===== config.mk =====
export PLATFORM = ihp-sg13g2
export DESIGN_NAME = por_reset_sequencer
export DESIGN_NICKNAME = d
export VERILOG_FILES = /design/src/rtl/por_pkg.sv /design/src/rtl/reset_sync.sv /design/src/rtl/por_reset_sequencer.sv
export SDC_FILE = /design/constraint.sdc
export NUM_CORES = 1
export LEC_CHECK = 0
export BUFFER_PORTS_ARGS = -buffer_cell sg13g2_buf_2
export CORE_AREA = 18 18 81 84
export DETAILED_ROUTE_END_ITERATION = 7
export DIE_AREA = 0 0 99 102
export SYNTH_ARGS = -nofsm -noshare
export SYNTH_HDL_FRONTEND = slang
export SYNTH_SLANG_ARGS = --single-unit
export TNS_END_PERCENT = 1

===== constraint.sdc =====
create_clock -name clk_i -period 0.9 [get_ports clk_i]
set_input_delay 0.18 -clock clk_i [delete_from_list [all_inputs] [get_ports clk_i]]
set_output_delay 0.18 -clock clk_i [all_outputs]
set_load 0.005 [all_outputs]

===== src/rtl/por_pkg.sv =====
// Shared types and helpers for the power-on-reset sequencer.
`timescale 1ns/1ps
package por_pkg;

    typedef enum logic [1:0] {
        HOLD    = 2'd0,
        RELEASE = 2'd1,
        RUN     = 2'd2,
        SW_HOLD = 2'd3
    } state_t;

    typedef logic [1:0] cause_t;

    localparam cause_t CAUSE_POR = 2'b01;
    localparam cause_t CAUSE_SW  = 2'b10;

    function automatic int max3(input int a, input int b, input int c);
        int m;
        m = (a > b) ? a : b;
        return (m > c) ? m : c;
    endfunction

endpackage


===== src/rtl/reset_sync.sv =====
// Asynchronous-assert, synchronous-deassert reset synchroniser.
`timescale 1ns/1ps
module reset_sync #(
    parameter int SYNC_STAGES = 2
) (
    input  logic i_clk,
    input  logic i_rst_n,
    output logic o_rst_sync
);

    logic [SYNC_STAGES-1:0] r_chain;

    // Shift ones in after release; clear the whole chain the instant reset asserts.
    always_ff @(posedge i_clk or negedge i_rst_n) begin
        if (!i_rst_n) begin
            r_chain <= '0;
        end else begin
            r_chain <= {r_chain[SYNC_STAGES-2:0], 1'b1};
        end
    end

    assign o_rst_sync = r_chain[SYNC_STAGES-1];

endmodule


===== src/rtl/por_reset_sequencer.sv =====
// Power-on-reset consumer: debounces the POR release, then frees the reset
// domains one by one; also services a software reset request.
//
//  state   | meaning
//  --------+-----------------------------------------------------------
//  HOLD    | POR seen; waiting HOLD_CYCLES after synchronised release
//  RELEASE | freeing domains in index order, STAGE_GAP cycles apart
//  RUN     | all domains free, done flag high, SW requests accepted
//  SW_HOLD | SW reset: all domains low for SW_PULSE cycles
`timescale 1ns/1ps
module por_reset_sequencer
    import por_pkg::*;
#(
    parameter int SYNC_STAGES = 2,
    parameter int HOLD_CYCLES = 16,
    parameter int NUM_DOMAINS = 3,
    parameter int STAGE_GAP   = 4,
    parameter int SW_PULSE    = 8
) (
    input  logic                   clk_i,
    input  logic                   rst_ni,
    input  logic                   sw_rst_req_i,
    output logic [NUM_DOMAINS-1:0] rst_no,
    output logic                   rst_done_o,
    output logic [1:0]             rst_cause_o
);

    if (SYNC_STAGES < 2) begin : g_chk_sync
        $error("SYNC_STAGES must be at least 2");
    end
    if (HOLD_CYCLES < 1) begin : g_chk_hold
        $error("HOLD_CYCLES must be at least 1");
    end
    if (NUM_DOMAINS < 1) begin : g_chk_dom
        $error("NUM_DOMAINS must be at least 1");
    end
    if (STAGE_GAP < 1) begin : g_chk_gap
        $error("STAGE_GAP must be at least 1");
    end
    if (SW_PULSE < 1) begin : g_chk_sw
        $error("SW_PULSE must be at least 1");
    end

    localparam int CNT_MAX = max3(HOLD_CYCLES, STAGE_GAP, SW_PULSE);
    localparam int CW      = $clog2(CNT_MAX + 1);
    localparam int IW      = $clog2(NUM_DOMAINS + 1);

    localparam logic [CW-1:0] HOLD_LAST = CW'(HOLD_CYCLES - 1);
    localparam logic [CW-1:0] GAP_LAST  = CW'(STAGE_GAP - 1);
    localparam logic [CW-1:0] SW_LAST   = CW'(SW_PULSE - 1);
    localparam logic [IW-1:0] IDX_END   = IW'(NUM_DOMAINS);
    localparam logic [IW-1:0] IDX_ONE   = IW'(1);

    state_t                 r_state, w_state_nxt;
    logic [CW-1:0]          r_cnt, w_cnt_nxt;
    logic [IW-1:0]          r_idx, w_idx_nxt;
    logic [NUM_DOMAINS-1:0] r_rst_no, w_rst_no_nxt;
    logic                   r_done, w_done_nxt;
    cause_t                 r_cause, w_cause_nxt;
    logic                   r_sw_req_q;
    logic                   w_rst_sync;
    logic                   w_sw_trig;

    reset_sync #(
        .SYNC_STAGES(SYNC_STAGES)
    ) u_reset_sync (
        .i_clk      (clk_i),
        .i_rst_n    (rst_ni),
        .o_rst_sync (w_rst_sync)
    );

    // Only a fresh rising edge seen while running counts; the history flop
    // tracks the input in every state so edges elsewhere are simply lost.
    assign w_sw_trig = (r_state == RUN) && sw_rst_req_i && !r_sw_req_q;

    // State, counters and registered outputs.
    always_ff @(posedge clk_i or negedge rst_ni) begin
        if (!rst_ni) begin
            r_state    <= HOLD;
            r_cnt      <= '0;
            r_idx      <= '0;
            r_rst_no   <= '0;
            r_done     <= 1'b0;
            r_cause    <= CAUSE_POR;
            r_sw_req_q <= 1'b1;
        end else begin
            r_state    <= w_state_nxt;
            r_cnt      <= w_cnt_nxt;
            r_idx      <= w_idx_nxt;
            r_rst_no   <= w_rst_no_nxt;
            r_done     <= w_done_nxt;
            r_cause    <= w_cause_nxt;
            r_sw_req_q <= sw_rst_req_i;
        end
    end

    // Next state, cycle counter and domain index.
    always_comb begin
        w_state_nxt = r_state;
        w_cnt_nxt   = r_cnt;
        w_idx_nxt   = r_idx;
        case (r_state)
            HOLD: begin
                if (w_rst_sync) begin
                    if (r_cnt == HOLD_LAST) begin
                        w_state_nxt = RELEASE;
                        w_cnt_nxt   = '0;
                        w_idx_nxt   = IDX_ONE;
                    end else begin
                        w_cnt_nxt = r_cnt + 1'b1;
                    end
                end
            end
            RELEASE: begin
                if (r_idx == IDX_END) begin
                    w_state_nxt = RUN;
                end else if (r_cnt == GAP_LAST) begin
                    w_cnt_nxt = '0;
                    w_idx_nxt = r_idx + 1'b1;
                end else begin
                    w_cnt_nxt = r_cnt + 1'b1;
                end
            end
            RUN: begin
                if (w_sw_trig) begin
                    w_state_nxt = SW_HOLD;
                    w_cnt_nxt   = '0;
                end
            end
            SW_HOLD: begin
                if (r_cnt == SW_LAST) begin
                    w_state_nxt = RELEASE;
                    w_cnt_nxt   = '0;
                    w_idx_nxt   = IDX_ONE;
                end else begin
                    w_cnt_nxt = r_cnt + 1'b1;
                end
            end
            default: begin
                w_state_nxt = HOLD;
            end
        endcase
    end

    // Next values of the reset lines, done flag and cause.
    always_comb begin
        w_rst_no_nxt = r_rst_no;
        w_done_nxt   = r_done;
        w_cause_nxt  = r_cause;
        case (r_state)
            HOLD: begin
                if (w_rst_sync && (r_cnt == HOLD_LAST)) begin
                    w_rst_no_nxt[0] = 1'b1;
                end
            end
            RELEASE: begin
                if (r_idx == IDX_END) begin
                    w_done_nxt = 1'b1;
                end else if (r_cnt == GAP_LAST) begin
                    for (int k = 0; k < NUM_DOMAINS; k++) begin
                        if (r_idx == IW'(k)) begin
                            w_rst_no_nxt[k] = 1'b1;
                        end
                    end
                end
            end
            RUN: begin
                if (w_sw_trig) begin
                    w_rst_no_nxt = '0;
                    w_done_nxt   = 1'b0;
                    w_cause_nxt  = CAUSE_SW;
                end
            end
            SW_HOLD: begin
                if (r_cnt == SW_LAST) begin
                    w_rst_no_nxt[0] = 1'b1;
                end
            end
            default: begin
                w_rst_no_nxt = '0;
            end
        endcase
    end

    assign rst_no      = r_rst_no;
    assign rst_done_o  = r_done;
    assign rst_cause_o = r_cause;

endmodule


==> impl_metrics.csv <==
group,metric,value,unit
status,status,"finished, violations left",
status,violations,"negative setup slack",
critical_path,critPathRequiredTime,0.97,ns
detailed_routing,first_pass_iters,5,
synth,ys_ff_latch,18,
power_and_ir_drop,internal_power,0.00191,W
clock_tree,htreeDepth,2,
synth,ys_seq_area_frac,0.532,
detailed_routing,wl_metal4,214,um
synth,synth-xor-area-share,0,
sta,min_period,0.949,ns
power_and_ir_drop,pwr_density_cell,1340,mW/mm2
synth,synth-simple-area-share,0.274,
die,taps,0,
synth,ys_types,26,
synth,syn-cell-area,0.00166,mm2
clock_tree,clock_sinks,18,
placed_design,place_congestion,0.471,
power_and_ir_drop,comb_power_share,0.311,
detailed_routing,routed_via_density,6.12,
power_and_ir_drop,cellLeakagePower,135,nW
sta,slew_headroom,0.931,
detailed_routing,wl_metal3,1.24,mm
cells_and_area,diodes,0,
power_and_ir_drop,power,0.00263,W
detailed_routing,wl,3.04,mm
sta,finalSetupViolations,7,
grt,first_global_vias,848,
synth,synth_comb_area_leader,"simple AND/OR/NAND/NOR gates",
synth,yosysWarnings,1,
detailed_routing,postRouteAntennaNets,0,
sta,rsz0062_at_grt,"true",
run,cap_violations,0,
synth,synth_compound_area_frac,0.114,
placed_design,place_worst_setup_slack,-0.0363,ns
cells_and_area,final_cells,135,
critical_path,startpoint_type,"register",
critical_path,slowest_stage,"dfrbpq_2",
cells_and_area,layout_commonest_cell,"buf_1",
grt,antenna_found_initial,0,
clock_tree,clockBufferDepth,2,
clock_tree,root_buffer,"buf_2",
clock_tree,cts.reportedPaths.clkPinSlew,0.05,ns
synth,ys.flop_type,"dfrbpq_1",
cells_and_area,area_delta_synth_final,18.1,%
placed_design,place.detailed.hpwl,2.34,mm
grt,gr-total-overflow,0,
sta,clock-skew-final,0.00200,ns
grt,grt_use_total,0.0458,
die,die_y,102,um
detailed_routing,metal2_length,1.58,mm
clock_tree,cts_tree,"built",
synth,synth_fp_nets,102,
sta,fin_crit_sh,1.05,
cells_and_area,layout.nets,138,
detailed_routing,top_layer,"Metal4",
die,ios,9,
synth,postSynthCellCount,99,
die,die_area,0.0101,mm2
sta,fin_ws,-0.0490,ns
power_and_ir_drop,switching_share,0.274,
placed_design,dp.cells,126,
clock_tree,numCtsBuffers,5,
die,die_w,99,um
synth,syn_area_per_cell,16.7,um2
power_and_ir_drop,peakVddDrop,8.66,mV
critical_path,worstPathArrival,1.02,ns
power_and_ir_drop,p_switching,0.000720,W
clock_tree,clk_latency,0.18,ns
sta,worst_pin_slew,0.174,ns
power_and_ir_drop,pwr-share-clk,0.108,
detailed_routing,drtIter0Drc,88,
critical_path,crit_path_max_fanout,3,
die,core,0.00401,mm2
sta,hold_violations,0,
power_and_ir_drop,power_frac_seq,0.580,
die,initial_core_util,0.413,
sta,slew_viol_final,0,
detailed_routing,route.detailed.drc,0,
cells_and_area,final_cell_mix,"buf_1, buf_2, dfrbpq_1",
detailed_routing,routedWlPerCell,22.5,um
die,rows,17,
grt,grt_pass1_wl,4.96,mm
sta,fmax,1050,MHz
hold_path,hold_class,"in2reg",
detailed_routing,vias,826,
placed_design,port_buffers,8,
critical_path,critPathKind,"reg2reg",
critical_path,crit_path_cell_trace,"nand3b_1 > nor4_2 > buf_1 > a21o_1 > and2_1",
critical_path,cp-end-kind,"register",
critical_path,max_stage_delay,0.20,ns
synth,synthMuxAreaShare,0.0110,
grt,grt_max_degree,9,
sta,whs,0.114,ns
cells_and_area,drive_gt1_frac,0.207,
sta,drv_fanout,0,
-- area by class of cell --
type                            count  area [um2]
Fill cell                         249        2050
Inverter                           10        54.4
Clock inverter                      2        10.9
Tie cell                            1        7.26
Sequential cell                    18         889
Timing Repair Buffer               32         270
Clock buffer                        5        45.4
Multi-Input combinational cell     67         679
-- cell families (layout without fill, tap and decap cells) --
kind of cell,Yosys count,after routing
other cells,1,1
buf+inv,13,49
simple gates,48,48
mux,1,1
compound gates,18,18
flops,18,18
-- path summary, 6_finish.rpt --
path                                              startpoint                           endpoint  slack (ns)  cells past startpoint
max reg2reg                             r_cnt[2]$_DFFE_PN0P_               r_idx[1]$_DFFE_PN0P_       -0.05                      5
max in group asynchronous                             rst_ni             r_state[0]$_DFFE_PN0P_        0.52                      2
min                                             sw_rst_req_i               r_sw_req_q$_DFF_PN1_        0.11                      2
max                                     r_cnt[2]$_DFFE_PN0P_               r_idx[1]$_DFFE_PN0P_       -0.05                      5
min in group asynchronous                             rst_ni              rst_no[2]$_DFFE_PN0P_        0.18                      1
min reg2reg                u_reset_sync.r_chain[0]$_DFF_PN0_  u_reset_sync.r_chain[1]$_DFF_PN0_        0.20                      0
-- sequential cells by signal, summed over array words and instances (netlist names) --
register / count
rst_no: 3
u_reset_sync.r_chain: 2
r_state: 2
r_idx: 2
r_cnt: 5
rst_done_o: 1
rst_cause_o: 2
r_sw_req_q: 1
-- power groups by stage --
stage / registers, W / clock network, W / logic (W)
2_1_floorplan: 0.00150 / 0 / 0.000516
3_3_place_gp: 0.00151 / 0 / 0.000759
3_5_place_dp: 0.00152 / 0 / 0.000777
4_1_cts: 0.00152 / 0.000291 / 0.000798
5_1_grt: 0.00155 / 0.000317 / 0.000920
6_report: 0.00152 / 0.000284 / 0.000818
-- critical path, delay by kind of cell, from the launching register on --
family	cells	cell delay (ns)
flops	1	0.20
buf+inv	1	0.11
compound gates	1	0.10
simple gates	3	0.43
-- per-stage QoR --
step,utilization,setup TNS (ns),instance area [um2]
finish,0.488,-0.128,1960
global route,0.488,-0.983,1960
CTS,0.482,-0.0941,1930
detailed placement,0.463,-0.119,1860
global placement,0.463,-0.00383,1860
floorplan,-,0,1660
-- layer usage --
| metal | track usage | vias to the layer above |
|---|---|---|
| Metal1 | - | 424 |
| Metal2 | 0.118 | 366 |
| Metal3 | 0.0673 | 36 |
| Metal4 | 0.00376 | 0 |
| Metal5 | 0 | - |
-- timing repair --
item / in CTS / in global routing
setup endpoints to repair: 7 / 14
gates resized for setup: 7 / 3
gates cloned: 0 / 0
setup buffers: 0 / 2
pin swaps: 0 / 4
hold buffers: 0 / 0
-- Yosys cell counts, types with 2 or more instances --
cell type  number  share of area
nor4_1          2          0.013
buf_4           2          0.018
or2_1           2          0.011
a21o_1          4          0.031
and2_1          4          0.022
nand3_1         7          0.038
o21ai_1         6          0.033
nand2b_1        4          0.022
nor2b_1         2          0.011
nand2_1         8          0.035
a21oi_1         6          0.033
nor3_1          2          0.011
nand4_1         4          0.026
nor2_1          7          0.031
dfrbpq_1       18           0.53
a221oi_1        2          0.018
inv_1          10          0.033
Power figures use the tool's default switching activity.
